--- src/rtl/enum_type.sv ---
// enum_type: shared control event codes used by the input decoders and event_queue
package enum_type;
    typedef enum logic [2:0] {
        NOEVENT = 3'd0,
        LEFT    = 3'd1,
        RIGHT   = 3'd2,
        HOLD    = 3'd3,
        ROTATE  = 3'd4,
        DROP    = 3'd5
    } control_type;
endpackage

--- src/rtl/rr_arbiter.sv ---
// rr_arbiter: grants the first requester at index >= ptr, wrapping modulo N
// Ports: req (request per source), ptr (search start), grant_valid, grant_idx
module rr_arbiter #(
    parameter int N = 5
) (
    input  logic [N-1:0]         req,
    input  logic [$clog2(N)-1:0] ptr,
    output logic                 grant_valid,
    output logic [$clog2(N)-1:0] grant_idx
);
    localparam int PW = $clog2(N);
    logic [2*N-1:0] dbl;
    logic [N-1:0]   rot;
    logic [PW:0]    sum;
    // Rotate so bit 0 is the source at ptr; scan downward so the lowest offset wins.
    always_comb begin
        dbl = {req, req} >> ptr;
        rot = dbl[N-1:0];
        grant_valid = 1'b0;
        grant_idx = '0;
        sum = '0;
        for (int k = N - 1; k >= 0; k--) begin
            if (rot[k]) begin
                sum = {1'b0, ptr} + (PW+1)'(k);
                grant_valid = 1'b1;
                grant_idx = sum >= (PW+1)'(N) ? PW'(sum - (PW+1)'(N)) : PW'(sum);
            end
        end
    end
endmodule

--- src/rtl/event_queue.sv ---
// event_queue: merges per-source event strobes through pending latches and a round-robin arbiter into a FIFO
// Ports: src_valid/src_event (per-source strobe and code), out_event/out_valid/out_ready (FIFO head handshake),
//        count (occupancy 0..DEPTH), drop_cnt (saturating count of overwritten pending events)
module event_queue
    import enum_type::*;
#(
    parameter int DEPTH   = 16,
    parameter int NUM_SRC = 5
) (
    input  logic                       clk,
    input  logic                       reset_n,
    input  logic [NUM_SRC-1:0]         src_valid,
    input  control_type                src_event [NUM_SRC],
    output control_type                out_event,
    output logic                       out_valid,
    input  logic                       out_ready,
    output logic [$clog2(DEPTH):0]     count,
    output logic [7:0]                 drop_cnt
);
    localparam int AW = $clog2(DEPTH);
    localparam int CW = AW + 1;
    localparam int PW = $clog2(NUM_SRC);
    localparam logic [CW-1:0] FULL = CW'(DEPTH);

    control_type          mem [DEPTH];
    control_type          pend_ev [NUM_SRC];
    logic [NUM_SRC-1:0]   pending, load, gnt, drop;
    logic [AW-1:0]        wr_ptr, rd_ptr;
    logic [PW-1:0]        rr_ptr, grant_idx;
    logic                 grant_valid, pop, can_push;
    logic [8:0]           drop_sum;

    assign out_valid = count != '0;
    assign out_event = out_valid ? mem[rd_ptr] : NOEVENT;
    assign pop = out_valid & out_ready;
    // A full FIFO still accepts a push when the head leaves at the same edge.
    assign can_push = count != FULL || pop;

    rr_arbiter #(.N(NUM_SRC)) u_arb (
        .req         (can_push ? pending : {NUM_SRC{1'b0}}),
        .ptr         (rr_ptr),
        .grant_valid (grant_valid),
        .grant_idx   (grant_idx)
    );

    // A drop is an overwrite of a pending event that is not leaving this cycle.
    always_comb begin
        load = '0;
        gnt = '0;
        drop = '0;
        for (int i = 0; i < NUM_SRC; i++) begin
            load[i] = src_valid[i] && src_event[i] != NOEVENT;
            gnt[i] = grant_valid && grant_idx == PW'(i);
            drop[i] = load[i] & pending[i] & ~gnt[i];
        end
        drop_sum = {1'b0, drop_cnt} + 9'($countones(drop));
    end

    always_ff @(posedge clk) begin
        if (!reset_n) begin
            pending <= '0;
            rr_ptr <= '0;
            wr_ptr <= '0;
            rd_ptr <= '0;
            count <= '0;
            drop_cnt <= '0;
        end else begin
            if (grant_valid) begin
                mem[wr_ptr] <= pend_ev[grant_idx];
                wr_ptr <= wr_ptr + 1'b1;
                rr_ptr <= grant_idx == PW'(NUM_SRC - 1) ? '0 : grant_idx + 1'b1;
            end
            if (pop)
                rd_ptr <= rd_ptr + 1'b1;
            count <= count + CW'(grant_valid) - CW'(pop);
            for (int i = 0; i < NUM_SRC; i++) begin
                if (load[i]) begin
                    pending[i] <= 1'b1;
                    pend_ev[i] <= src_event[i];
                end else if (gnt[i]) begin
                    pending[i] <= 1'b0;
                end
            end
            drop_cnt <= drop_sum[8] ? 8'hFF : drop_sum[7:0];
        end
    end
endmodule

--- config.mk ---
export PLATFORM = asap7
export DESIGN_NAME = event_queue
export DESIGN_NICKNAME = d
export VERILOG_FILES = /design/src/rtl/enum_type.sv /design/src/rtl/rr_arbiter.sv /design/src/rtl/event_queue.sv
export SDC_FILE = /design/constraint.sdc
export NUM_CORES = 1
export LEC_CHECK = 0
export BUFFER_PORTS_ARGS = -buffer_cell BUFx3_ASAP7_75t_R
export CAP_MARGIN = 20
export CORE_MARGIN = 1.2
export CORE_UTILIZATION = 61
export CORNER = BC
export DETAILED_ROUTE_END_ITERATION = 7
export PLACE_DENSITY_LB_ADDON = 0.08
export SYNTH_ARGS = -nofsm -noshare
export SYNTH_HDL_FRONTEND = slang
export SYNTH_HIERARCHICAL = 1
export SYNTH_MINIMUM_KEEP_SIZE = 0
export SYNTH_SLANG_ARGS = --single-unit
--- constraint.sdc ---
# times in ps, capacitances in fF
create_clock -name clk -period 740 [get_ports clk]
set_input_delay 37 -clock clk [delete_from_list [all_inputs] [get_ports clk]]
set_output_delay 37 -clock clk [all_outputs]
set_load 1 [all_outputs]
# Word level (Yosys, flattened, before mapping)
# Memories as Yosys holds them, arrays and structs flattened. A register that Yosys moved wholly into a read port is not among the register bits.
# Index checks and enable logic that the tools add are counted.
# Widths: inputs -> output; s select.
# word_totals
regBits	29
ramBits	63
out_inout_bits	17
word_cells	130
memories	2
# op_classes
n_addsub	19
n_lt_le_gt_ge	5
n_eq_ne	5
shifts	1
muxes	49
n_bitwise	16
n_reduce_logical	23
# mem_list
memory	words	word_bits	rd	rd_ports_with_merged_regs	write_ports	line_no	rtl
mem	16	3	1	1	1	event_queue.sv:25	control_type mem [DEPTH];
pend_ev	5	3	1	0	5	event_queue.sv:26	control_type pend_ev [NUM_SRC];
# op_table
op	n
$mux 3	12
$mux 1	33
$ge 4x3->1 const B	4
$reduce_bool 3->1	5
$sub 3x3->3 const B	5
$and 1x1->1	11
$logic_and 1x1->1	10
$reduce_bool 2->1	5
$shr 10x3->5	1
$add 8x4->9	1
$add 3x2->4 const B	2
$add 4x1->4 const B	2
$mux 4	2
$mux 8	1
$eq 3x2->1 const B	2
$add 5x1->5	1
$mux 5	1
$ne 5x5->1 const B	1
$not 1->1	5
$reduce_bool 5->1	1
$sub 5x1->5	1
$add 1x1->2	2
$add 3x1->4	1
$add 3x1->4 const B	1
8 further kinds	8

# Longest topological paths before layout
# Gate-level depths: netlist (run 1).
# logic_depth
depth_word	19
depth_mapped	27
depth_no_buf	25

# Modules after synthesis
# Netlist (run 1), hierarchy kept.
# modules_own_cells
mod	instances	cells_each	area_per_inst_um2	seq_area_each_um2
event_queue	1	560	70.319	27.994
rr_arbiter	1	97	10.046	0.000

# Worst setup path after synthesis (run 1)
# No wires, ideal clock.
# synth_timing
kind	register -> register
start	register count[1]
end	register drop_cnt[5]
setup_time_ps	15.2
t_arrival_ps	665.7
required_time_ps	724.8
setup_slack_ps	59.1
path_stages_with_launch	27
path_buffers	1
cell_sequence	DFFHQNx1 AND3x1 AND2x2 AND3x1 NOR2x1 NAND2x1 OAI21x1 OA211x2 OR4x1 OAI21x1 AO31x2 AO211x2 BUFx3 NOR2x1 AND3x1 NOR2x1 AND3x1 INVx1 FAx1 FAx1 OR4x2 FAx1 OAI21x1 AO21x1 NOR3x1 OR4x1 AND3x2
# synth_via
elab_chain_len	19
elab_cells_between_ends	42
# synth_lines
item	line_no	rtl
from (decl)	event_queue.sv:17	output logic [$clog2(DEPTH):0] count,
from (signal assigned)	event_queue.sv:75	count <= count + CW'(grant_valid) - CW'(pop);
$reduce_bool 5->1	event_queue.sv:33	assign out_valid = count != '0;
$and 1x1->1	event_queue.sv:35	assign pop = out_valid & out_ready;
$logic_or 1x1->1 (*)	event_queue.sv:37	assign can_push = count != FULL || pop;
$mux 5 (*)	event_queue.sv:40	.req (can_push ? pending : {NUM_SRC{1'b0}}),
$shr 10x3->5 (*)	rr_arbiter.sv:17	dbl = {req, req} >> ptr;
$mux 3 (4 in series)	rr_arbiter.sv:23	if (rot[k]) begin
$mux 3 (*)	rr_arbiter.sv:23	
via grant_idx[0]	event_queue.sv:29	logic [PW-1:0] rr_ptr, grant_idx;
$eq 3x1->1, or another cell as far along	event_queue.sv:53	gnt[i] = grant_valid && grant_idx == PW'(i);
$logic_and 1x1->1	event_queue.sv:53	
$not 1->1	event_queue.sv:54	drop[i] = load[i] & pending[i] & ~gnt[i];
$and 1x1->1	event_queue.sv:54	
$add 1x1->2 (implied by the code)	event_queue.sv:56	drop_sum = {1'b0, drop_cnt} + 9'($countones(drop));
$add 2x2->3 (implied by the code)	event_queue.sv:56	
$add 3x1->4 (implied by the code) (*)	event_queue.sv:56	
$add 8x4->9 (*)	event_queue.sv:56	
$mux 8 (*)	event_queue.sv:84	drop_cnt <= drop_sum[8] ? 8'hFF : drop_sum[7:0];
to (signal assigned)	event_queue.sv:84	
to (decl)	event_queue.sv:18	output logic [7:0] drop_cnt
# Mark *: on every way through the listed nets, which the timed path passes. The rest lies on a longest branch.
# A chain may end at the register's enable or synchronous reset.

# Final worst setup path (run 1)
# Same ends and word-level chain as after synthesis.

==> summary.md, run 1 <==
| Metric | Value |
|---|---|
| Run status | finished, final reports clean |
| Die width | 13.9 um |
| Hpwl dp | 1060 um |
| M3 wire len | 758 um |
| Ant diodes | 0 |
| Net Sw Power | 503 uW |
| Syn avg cell area | 0.122 um2 |
| WP data required | 784 ps |
| Max-slew violations | 0 |
| Starting DRC count in detailed routing | 150 |
| Crit path max fanout | 6 |
| M2 WL | 537 um |
| Gate power share | 0.633 |
| Critical setup path kind | reg -> reg |
| Final Setup Violations | 0 |
| First-pass detailed-route iteration total | 4 |
| Setup TNS | 0 ps |
| Clock Skew | 3.96 ps |
| Seq/Total Area, Yosys | 0.348 |
| Via/cell ratio | 7.29 |
| Post-DP Area | 83.8 um2 |
| Gpl congestion | 0.562 |
| Static leakage | 0.0568 uW |
| Max rail drop VDD | 5.71 mV |
| Share of cells above drive strength 1 | 0.351 |
| Filler instances | 663 |
| Chip height | 13.9 um |
| WL final | 1430 um |
| Vias in the first global route | 5282 |
| HP Class | in -> reg |
| Clk slew on worst S/H paths | 21 ps |
| Post-synthesis cell area | 80.4 um2 |
| Achievable Freq | 1.40 GHz |
| Die area | 193 um2 |
| Clock buffer count from CTS | 9 |
| Routed M4 length | 110 um |
| Total setup buffers inserted after CTS | 0 |
| # resized after CTS | 0 |
| Synth Net Count | 684 |
| CORE AREA | 126 um2 |
| Global Route Usage Sum | 0.0911 |
| Site Rows | 41 |
| Minimum clock period | 716 ps |
| Yosys warns | 36 |
| RSZ-0062 raised after global routing | false |
| Clk sinks | 96 |
| Ys async rst share | 0 |
| Worst setup EP type | register |
| Final Instance Area | 86.7 um2 |
| Routed Antenna Nets | 0 |
| First-pass GRT wire length | 2360 um |
| Slew at the pin closest to its max-slew limit | 129 ps |
| P&R area growth vs syn | 7.87% |
| Register bit total from synthesis | 96 |
| Setup crit start kind | register |
| Boundary pin count | 40 |
| Net Sw Frac | 0.416 |
| Critical Path AT | 760 ps |
| I/O Buffers | 39 |
| CTS max path bufs | 2 |
| Initial Util | 0.637 |
| Worst slew margin | 0.598 |
| Int Power | 706 uW |
| Post-route clock period utilization | 0.968 |
| CP peak stage delay | 83 ps |
| Sequential share of power | 0.263 |
| TritonCTS clock tree | done |
| Library cells used by synthesis | 41 |
| Drt wl/cell | 1.84 um |
| Routed via count | 5672 |
| Nets | 718 |
| Synth Flop Type | DFFHQNx1 |
| Grt ovf | 0 |
| Drt drc | 0 |
| Max-Cap Viols | 0 |
| Final hold violations | 0 |
| Critical-path top delay cell | FAx1 |
| Post-Syn Instances | 657 |
| CTS root buffer | BUFx4 |
| H-tree levels | 3 |
| Largest net degree at the start of global routing | 49 |
| Pwr dens | 13900 nW/um2 |
| Clk pwr share | 0.104 |
| Worst-Skew Late Latency | 50 ps |
[cell families after synthesis]
logic type	after synthesis	share of synthesized area
simple gates	228	0.254
compound gates	207	0.275
buf+inv	103	0.0747
flops	96	0.348
xor+xnor	18	0.0359
fa+ha+maj	5	0.0118
[final timing paths]
path,depth (start not counted),slack (ps),startpoint,endpoint
worst max-delay path,25,24,count[1],drop_cnt[5]
worst min-delay path,2,3,src_event[5],pend_ev[3][2]
worst max register to register,25,24,count[1],drop_cnt[5]
worst min register to register,2,44,pend_ev[2][0],pend_ev[2][0]
[registers in the layout, indices dropped and copies added (netlist names), named ones only]
name	cells
drop_cnt	8
mem	48
wr_ptr	4
pending	5
count	5
rr_ptr	3
rd_ptr	4
pend_ev	15
[final cells by class]
cell class | count | area, um2 | area share
Multi-Input combinational cell | 458 | 46.4 | 0.535
Sequential cell | 96 | 28.0 | 0.323
Timing Repair Buffer | 55 | 4.65 | 0.0536
Inverter | 71 | 3.18 | 0.0367
Tap cell | 82 | 2.39 | 0.0276
Clock buffer | 14 | 1.69 | 0.0195
Clock inverter | 2 | 0.423 | 0.00488
[per-layer routing]
layer,global-route usage,share of wire,vias to the layer above
M7,0,0,-
M6,0,0,0
M5,0.0181,0.019,0
M4,0.0237,0.077,41
M3,0.204,0.53,304
M2,0.193,0.38,3032
M1,-,-,2295
[critical path, delay by kind of cell (launching register included)]
kind | cells | cell delay, ps
and+or+nand+nor | 13 | 315
DFF | 1 | 55
adders and majority gates | 3 | 163
buffers and inverters | 2 | 21
AOI/OAI and AO/OA | 7 | 149
[synth_stat cells, types with 2 or more instances]
cell type / count / share of area
DFFHQNx1: 96 / 0.35
NAND2x1: 88 / 0.096
INVx1: 69 / 0.038
OA21x2: 68 / 0.086
AO21x1: 60 / 0.065
OA211x2: 37 / 0.054
AND2x2: 29 / 0.032
AND3x1: 28 / 0.030
NOR2x1: 28 / 0.030
OR3x1: 27 / 0.029
BUFx2: 20 / 0.018
XNOR2x2: 14 / 0.028
OAI21x1: 12 / 0.017
OR2x2: 9 / 0.0098
AOI21x1: 8 / 0.012
OR4x1: 7 / 0.0089
AO32x1: 6 / 0.0087
BUFx3: 6 / 0.0065
AND4x1: 5 / 0.0063
BUFx6f: 5 / 0.0091
AO22x1: 4 / 0.0065
FAx1: 4 / 0.010
XOR2x2: 4 / 0.0080
OAI22x1: 3 / 0.0054
AO221x1: 2 / 0.0036
AO31x2: 2 / 0.0058
AOI211x1: 2 / 0.0044
[cells in the final DEF, fill, tap and decap left out, types with 2 or more instances in the layout]
master / synthesis / final
INVx5: 1 / 2
AND2x2: 29 / 29
OR2x2: 9 / 9
AO31x2: 2 / 2
AND3x1: 28 / 28
FAx1: 4 / 4
XOR2x2: 4 / 4
OR3x1: 27 / 27
OAI22x1: 3 / 3
OR4x1: 7 / 7
AOI21x1: 8 / 8
AO21x1: 60 / 60
AND4x1: 5 / 5
XNOR2x2: 14 / 14
INVx1: 69 / 69
AOI211x1: 2 / 2
AO221x1: 2 / 2
BUFx3: 6 / 44
DFFHQNx1: 96 / 96
OAI21x1: 12 / 12
AO32x1: 6 / 6
OA21x2: 68 / 68
OA211x2: 37 / 37
BUFx4: 0 / 9
BUFx2: 20 / 14
AO22x1: 4 / 4
NOR2x1: 28 / 28
NAND2x1: 88 / 88
[power by group through the flow]
stage	logic, uW	registers (uW)	clock network [uW]
6_report	766	318	126
5_1_grt	799	320	133
4_1_cts	765	318	127
3_5_place_dp	762	326	0
3_3_place_gp	757	326	0
2_1_floorplan	716	321	0
[stage by stage]
step                utilization  hold WS (ps)  cells  total power (uW)  worst slack (ps)
floorplan                     -          40.6    657              1040              59.1
global placement          0.664          44.6    751              1080              42.7
detailed placement        0.664          44.7    751              1090              26.8
CTS                       0.686          1.02    776              1210              29.7
global route              0.687         0.261    778              1250              4.92
finish                    0.687          2.51    778              1210              23.8
[what timing repair did]
action,CTS,global route
endpoints found under the hold margin,9,2
setup endpoints to repair,0,0
hold buffers,9,2
Note: power is estimated with default switching activity, not from simulation.
==> inputs of run 2 (changes only) <==
--- a/config.mk
+++ b/config.mk
@@ -5,6 +5,7 @@
 export SDC_FILE = /design/constraint.sdc
 export NUM_CORES = 1
 export LEC_CHECK = 0
+export ABC_AREA = 1
 export BUFFER_PORTS_ARGS = -buffer_cell BUFx3_ASAP7_75t_R
 export CAP_MARGIN = 20
 export CORE_MARGIN = 1.2
==> run 2 against run 1 <==
Against the previous run: design area up 4.8%; cell count up 9.3%; routed wire length increased by 2.2%; critical endpoint is now drop_cnt[0]; sequential share of layout area down 1.5 points; worst hold slack improved by 6.5 ps; synthesized cell count is 12% higher; critical path type unchanged.
==> summary.md, run 2 <==
| Metric | Value |
|---|---|
| Drt wl/cell | 1.72 um (-6.5%) |
| Via/cell ratio | 6.72 (-7.8%) |
| Grt ovf | 0 (unchanged) |
| Max rail drop VDD | 4.41 mV (-23%) |
| Crit path max fanout | 14 (+8) |
| Clk sinks | 96 (unchanged) |
| Hold_ws | 9.05 ps (+6.54 ps) |
| Worst slew margin | 0.314 (-0.284) |
| Global Route Usage Sum | 0.0902 (-0.000873) |
| Static leakage | 0.0537 uW (-5.4%) |
| Routed Antenna Nets | 0 (unchanged) |
| Post-DP Area | 88.0 um2 (+5.1%) |
| Die width | 14.3 um (+2.7%) |
| Total setup buffers inserted after CTS | 0 (unchanged) |
| WL final | 1460 um (+2.2%) |
| Synth Net Count | 760 (+11%) |
| Clock Skew | 3.62 ps (-0.336 ps) |
| TritonCTS clock tree | done |
| Most frequent cells in the layout | INVx1 (113), NOR2x1 (105), AO21x1 (103), DFFHQNx1 (96), AOI21x1 (86) |
| Worst setup EP type | register |
| Register bit total from synthesis | 96 (unchanged) |
| Ant diodes | 0 (unchanged) |
| Final Instance Area | 90.8 um2 (+4.8%) |
| Max-Cap Viols | 0 (unchanged) |
| CTS root buffer | BUFx4 |
| Clock buffer count from CTS | 9 (unchanged) |
| Simple logic cell fraction of the synthesized area | 0.240 (-0.0134) |
| First-pass GRT wire length | 2470 um (+5.0%) |
| Post-Syn Instances | 733 (+12%) |
| Largest net degree at the start of global routing | 37 (-24%) |
| Hpwl dp | 1140 um (+6.7%) |
| # resized after CTS | 0 (unchanged) |
| HP Class | in -> reg |
| H-tree levels | 3 (unchanged) |
| Largest registers | mem: 48 flops, pend_ev: 15 flops, drop_cnt: 8 flops |
| Library cells used by synthesis | 38 (-7.3%) |
| Vias in the first global route | 5525 (+4.6%) |
| Nets | 786 (+9.5%) |
| Top post-synthesis cells by area | DFFHQNx1 (33%), AOI21x1 (12%), NOR2x1 (11%) |
| Register area | 28.0 um2 (unchanged) |
| Count leader, synth | INVx1 |
| Critical setup path kind | reg -> reg |
| Max-slew violations | 0 (unchanged) |
| I/O Buffers | 39 (unchanged) |
| Final hold violations | 0 (unchanged) |
| Clk pwr share | 0.097 (-0.007) |
| Post-synthesis compound-gate area fraction | 0.299 (+0.0238) |
| Largest register FFs | 48 (unchanged) |
| Syn avg cell area | 0.117 um2 (-4.4%) |
| Site Rows | 43 (+4.9%) |
| Gate power share | 0.628 (-0.005) |
| Sequential share of power | 0.275 (+0.012) |
| Grt M2 use | 0.193 (+0.000237) |
| Gpl congestion | 0.509 (-9.4%) |
| Most flops, register | mem |
| Share of cells above drive strength 1 | 0.177 (-0.174) |
| Clk slew on worst S/H paths | 23 ps (about the same) |
| Starting DRC count in detailed routing | 93 (-38%) |
| Yosys warns | 36 (unchanged) |
| CTS max path bufs | 2 (unchanged) |
| Seq/Total Area, Yosys | 0.326 (-0.0219) |
| Drt drc | 0 (unchanged) |
| CORE AREA | 137 um2 (+8.4%) |
| Slew at the pin closest to its max-slew limit | 220 ps (+90.9 ps) |
| Most common library cells after synthesis | INVx1 (113), NOR2x1 (105), AO21x1 (103), DFFHQNx1 (96), AOI21x1 (86) |
| GR peak layer | M3 |
| Synth area leader | DFFHQNx1 |
| Synth top area share | 0.326 (-0.0219) |
| Routed via count | 5711 (+0.69%) |
| Net Sw Frac | 0.496 (+0.0802) |
| Commonest non-fill, non-tap cell in the layout | INVx1 |
| M4 GRT Util | 0.0206 (-0.00313) |
| First-pass detailed-route iteration total | 3 (-1) |
| Run status | finished, final reports clean |
| RSZ-0062 raised after global routing | false |
| Worst-Skew Late Latency | 50 ps (about the same) |
| Die area | 203 um2 (+5.5%) |
| Pwr dens | 13400 nW/um2 (-4.0%) |
| Ys async rst share | 0 (unchanged) |
| Synth Flop Type | DFFHQNx1 |
| Minimum clock period | 679 ps (-37.2 ps) |
| Largest family of logic cells by synthesized area | compound AO/OA/AOI/OAI gates |
| Chip height | 14.3 um (+2.7%) |
| Achievable Freq | 1.47 GHz (+5.5%) |
| GR Layer Usage M3 | 0.197 (-0.00751) |
| Xor-xnor portion of the synthesized cell area | 0.0170 (-0.0189) |
| Boundary pin count | 40 (unchanged) |
| Int Power | 613 uW (-13%) |
| Post-synthesis cell area | 85.8 um2 (+6.7%) |
| Adder-cell share of the synthesized area | 0.00952 (-0.00227) |
| P&R area growth vs syn | 5.93% |
| Multi-input logic area | 48.6 um2 (+4.7%) |
| Filler instances | 758 (+14%) |
| Setup TNS | 0 ps (unchanged) |
| Final Setup Violations | 0 (unchanged) |
| WP data required | 780 ps (-5 ps) |
| Setup crit start kind | register |
| Post-route clock period utilization | 0.918 (-0.0503) |
| Net Sw Power | 604 uW (+20%) |
| Critical Path AT | 719 ps (-42 ps) |
| Initial Util | 0.627 (-0.00967) |
## run 2: area by class of cell
class                   count  area share
inverters                 121      0.0605
multi-input cells         476       0.534
flip-flops and latches     96       0.308
clock buffers              11      0.0135
clock inverters             5     0.00530
well taps                  86      0.0276
repair buffers             55      0.0506
## run 2: logic make-up (layout without fill, tap and decap cells)
| family | Yosys count | count (layout) |
|---|---|---|
| AO/OA/AOI/OAI | 242 | 242 |
| AND/OR/NAND/NOR | 221 | 221 |
| buffers and inverters | 161 | 192 |
| flip-flops | 96 | 96 |
| XOR/XNOR | 9 | 9 |
| adder cells (fa/ha/maj) | 4 | 4 |
## run 2: worst paths after layout
kind	startpoint	to	slack, ps	depth (start not counted)
worst max-delay path	count[1]	drop_cnt[0]	61	22
worst min-delay path	out_ready	rd_ptr[0]	9	3
worst max register to register	count[1]	drop_cnt[0]	61	22
worst min register to register	drop_cnt[7]	drop_cnt[6]	42	1
## run 2: worst max-delay path, cell delays in order (launching register included)
cell	delay, ps
DFFHQNx1	55
AND3x2	30
AND4x1	39
NOR2x1	18
NAND2x1	19
INVx1	17
OAI21x1	16
AOI21x1	15
AOI21x1	34
OAI21x1	14
OAI21x1	45
NOR2x2	28
AOI21x1	17
NAND2x1	11
FAx1	78
FAx1	79
INVx1	22
NAND3x1	15
FAx1	25
AO21x1	23
AND4x1	29
NAND2x1	21
AOI21x1	12
## run 2: repair_timing
| item | CTS | global route |
|---|---|---|
| endpoints found under the hold margin | 15 | 0 |
| hold buffers | 15 | 0 |
| endpoints found under the setup margin | 0 | 0 |
## run 2: stage by stage
stage                     worst slack [ps]   util  power (uW)  cells
after floorplan                        146      -        1070    733
after global placement                80.9  0.644        1100    819
after detailed placement              66.4  0.644        1110    819
after CTS                             61.7  0.665        1220    850
after global routing                  29.0  0.665        1260    850
final                                 61.0  0.665        1220    850
## run 2: layer usage
layer,part of all wire,wire [um]
M7,0,0
M6,0,0
M5,0.020,29
M4,0.062,90
M3,0.53,777
M2,0.39,565
## run 2: power by group through the flow
| stage | logic (uW) | clock network, uW | registers [uW] |
|---|---|---|---|
| floorplan | 743 | 0 | 328 |
| global placement | 755 | 0 | 343 |
| detailed placement | 762 | 0 | 343 |
| CTS | 766 | 118 | 335 |
| global route | 801 | 124 | 338 |
| finish | 764 | 118 | 334 |
==> inputs of run 3 (changes only) <==
--- a/config.mk
+++ b/config.mk
@@ -8,10 +8,12 @@
 export ABC_AREA = 1
 export BUFFER_PORTS_ARGS = -buffer_cell BUFx3_ASAP7_75t_R
 export CAP_MARGIN = 20
+export CORE_ASPECT_RATIO = 0.8
 export CORE_MARGIN = 1.2
 export CORE_UTILIZATION = 61
 export CORNER = BC
 export DETAILED_ROUTE_END_ITERATION = 7
+export MAX_ROUTING_LAYER = M5
 export PLACE_DENSITY_LB_ADDON = 0.08
 export SYNTH_ARGS = -nofsm -noshare
 export SYNTH_HDL_FRONTEND = slang
==> run 3 against run 2 <==
Against the previous run: worst setup slack lost 3.8 ps; non-clock buffer count did not move; routed wire length up 3.4%; largest power group unchanged; global-route usage is 3.2 points higher; critical path depth did not move; sequential share of layout area down 0.27 points; critical endpoint unchanged; clock skew is 1.1 ps higher.
==> summary.md, run 3 (same netlist as run 2, synthesis figures left out) <==
| Metric | Value |
|---|---|
| Run status | finished, final reports clean |
| Sequential share of power | 0.264 (-0.011) |
| Chip height | 13.0 um (-8.8%) |
| Crit path max fanout | 14 (unchanged) |
| Clk pwr share | 0.128 (+0.031) |
| RSZ-0062 raised after global routing | false |
| CORE AREA | 135 um2 (-1.1%) |
| First-pass detailed-route iteration total | 5 (+2) |
| GR Layer Usage M3 | 0.176 (-0.0210) |
| Hpwl dp | 1160 um (+2.3%) |
| Clk sinks | 96 (unchanged) |
| Post-placement setup slack | 63.0 ps (-3.41 ps) |
| Routed M4 length | 111 um (+23%) |
| Max-Cap Viols | 0 (unchanged) |
| Nets | 786 (unchanged) |
| Die width | 15.7 um (+9.8%) |
| Vias in the first global route | 5379 (-2.6%) |
| Achievable Freq | 1.46 GHz (-0.56%) |
| Pwr dens | 13800 nW/um2 (+3.2%) |
| Drt drc | 0 (unchanged) |
| Final Setup Violations | 0 (unchanged) |
| Routed Antenna Nets | 0 (unchanged) |
| Commonest non-fill, non-tap cell in the layout | INVx1 |
| Max-slew violations | 0 (unchanged) |
| Gpl congestion | 0.617 (+21%) |
| Gate power share | 0.607 (-0.021) |
| Worst setup EP type | register |
| Largest register FFs | 48 (unchanged) |
| Clock Skew | 4.72 ps (+1.10 ps) |
| Initial Util | 0.634 (+0.00690) |
| Final hold violations | 0 (unchanged) |
| First-pass GRT wire length | 2490 um (+0.61%) |
| TritonCTS clock tree | done |
| Critical-path top delay cell | FAx1 |
| WP data required | 781 ps (about the same) |
| Global Route Usage Sum | 0.122 (+0.0317) |
| H-tree levels | 3 (unchanged) |
| Overall Power | 1270 uW (+4.2%) |
| Post-route clock period utilization | 0.923 (+0.00515) |
| HP Start | out_ready |
| Worst path most repeated cell | AOI21x1 |
| CP peak stage delay | 79 ps (about the same) |
| Site Rows | 38 (-12%) |
| Most frequent cells in the layout | INVx1 (113), NOR2x1 (105), AO21x1 (103), DFFHQNx1 (96), AOI21x1 (86) |
| Grt M2 use | 0.234 (+0.0401) |
| Clk slew on worst S/H paths | 23 ps (about the same) |
| Int Power | 656 uW (+6.9%) |
| Hold Crit Depth | 3 (unchanged) |
| Largest registers | mem: 48 flops, pend_ev: 15 flops, drop_cnt: 8 flops |
| R2r setup slk | 57 ps (-4 ps) |
| I/O Buffers | 39 (unchanged) |
| Largest net degree at the start of global routing | 37 (unchanged) |
| Minimum clock period | 683 ps (+3.81 ps) |
| Crit. Startpoint | count[1] |
| Routed via count | 5857 (+2.6%) |
| Clock buffer count from CTS | 9 (unchanged) |
| Via/cell ratio | 6.97 (+3.8%) |
| Die area | 204 um2 (+0.17%) |
| Share of cells above drive strength 1 | 0.177 (unchanged) |
| M2 WL | 653 um (+16%) |
| Slew at the pin closest to its max-slew limit | 226 ps (+6.35 ps) |
| RR Startpoint | count[1] |
| Net Sw Frac | 0.483 (-0.0132) |
| Worst-Skew Late Latency | 51 ps (about the same) |
| Grt ovf | 0 (unchanged) |
| Filler instances | 752 (-0.79%) |
| Setup crit start kind | register |
| Cell Chain, Critical Path | AND3x2 -> AND4x1 -> NOR2x1 -> NAND2x1 -> INVx1 -> OAI21x1 -> AOI21x1 -> AOI21x1 -> OAI21x1 -> OAI21x1 -> NOR2x2 -> AOI21x1 -> NAND2x1 -> FAx1 -> FAx1 -> INVx1 -> NAND3x1 -> FAx1 -> AO21x1 -> AND4x1 -> NAND2x1 -> AOI21x1 |
| CTS max path bufs | 2 (unchanged) |
| Boundary pin count | 40 (unchanged) |
| Most flops, register | mem |
| Drt wl/cell | 1.80 um (+4.6%) |
| Ant diodes | 0 (unchanged) |
| HP Class | in -> reg |
| Starting DRC count in detailed routing | 141 (+52%) |
| # resized after CTS | 0 (unchanged) |
| Critical Path AT | 723 ps (+5 ps) |
| GR peak layer | M2 |
| Net Sw Power | 612 uW (+1.4%) |
| Length in cells of the worst reg-to-reg path | 22 (unchanged) |
| Final worst slack | 57.2 ps (-3.81 ps) |
| M4 GRT Util | 0.0237 (+0.00317) |
| P&R area growth vs syn | 6.87% |
| Worst slew margin | 0.294 (-0.0198) |
| Max rail drop VDD | 4.53 mV (+2.7%) |
| Critical setup path kind | reg -> reg |
| Setup TNS | 0 ps (unchanged) |
| Post-DP Area | 87.8 um2 (-0.33%) |
| Static leakage | 0.0548 uW (+1.9%) |
| Final Instance Area | 91.6 um2 (+0.88%) |
| CTS root buffer | BUFx4 |
| M3 wire len | 704 um (-9.4%) |
| WL final | 1510 um (+3.4%) |
[run 3: layout make-up]
cell class                      instances  area [um2]  area share
Multi-Input combinational cell        476        48.6       0.530
Sequential cell                        96        28.0       0.305
Inverter                              121        5.50      0.0600
Timing Repair Buffer                   55        4.59      0.0501
Clock buffer                           12        2.23      0.0243
Tap cell                               76        2.22      0.0242
Clock inverter                          4       0.569     0.00620
[run 3: critical path: cells and delay by family (launching register included)]
kind / cells / cell delay, ps
AOI/OAI and AO/OA: 8 / 175
adders and majority gates: 3 / 183
buffers and inverters: 2 / 38
DFF: 1 / 56
and+or+nand+nor: 9 / 212
[run 3: worst paths after layout]
kind	end
min	rd_ptr[0]
min reg2reg	drop_cnt[6]
max	drop_cnt[0]
max reg2reg	drop_cnt[0]
[run 3: routing by layer]
metal	vias to the layer above	part of all wire
M1	2387	-
M2	3153	0.43
M3	267	0.47
M4	50	0.073
M5	0	0.028
M6	0	0
M7	-	0
[run 3: power by group through the flow]
stage          combinational [uW]  clock (uW)  sequential (uW)
3_5_place_dp                  766           0              344
3_3_place_gp                  759           0              343
4_1_cts                       770         164              335
6_report                      770         163              335
5_1_grt                       803         169              339
2_1_floorplan                 743           0              328
[run 3: stage by stage]
step                      std cells  hold slack, ps  utilization
final                           840            8.09        0.678
after global routing            840            5.44        0.678
after CTS                       840            6.01        0.678
after detailed placement        809            43.2        0.649
after global placement          809            42.4        0.649
after floorplan                 733            40.3            -
[run 3: timing repair]
action                     CTS  global route
hold endpoints to repair    15             0
setup endpoints to repair    0             0
hold buffers                15             0
setup buffers                0             0
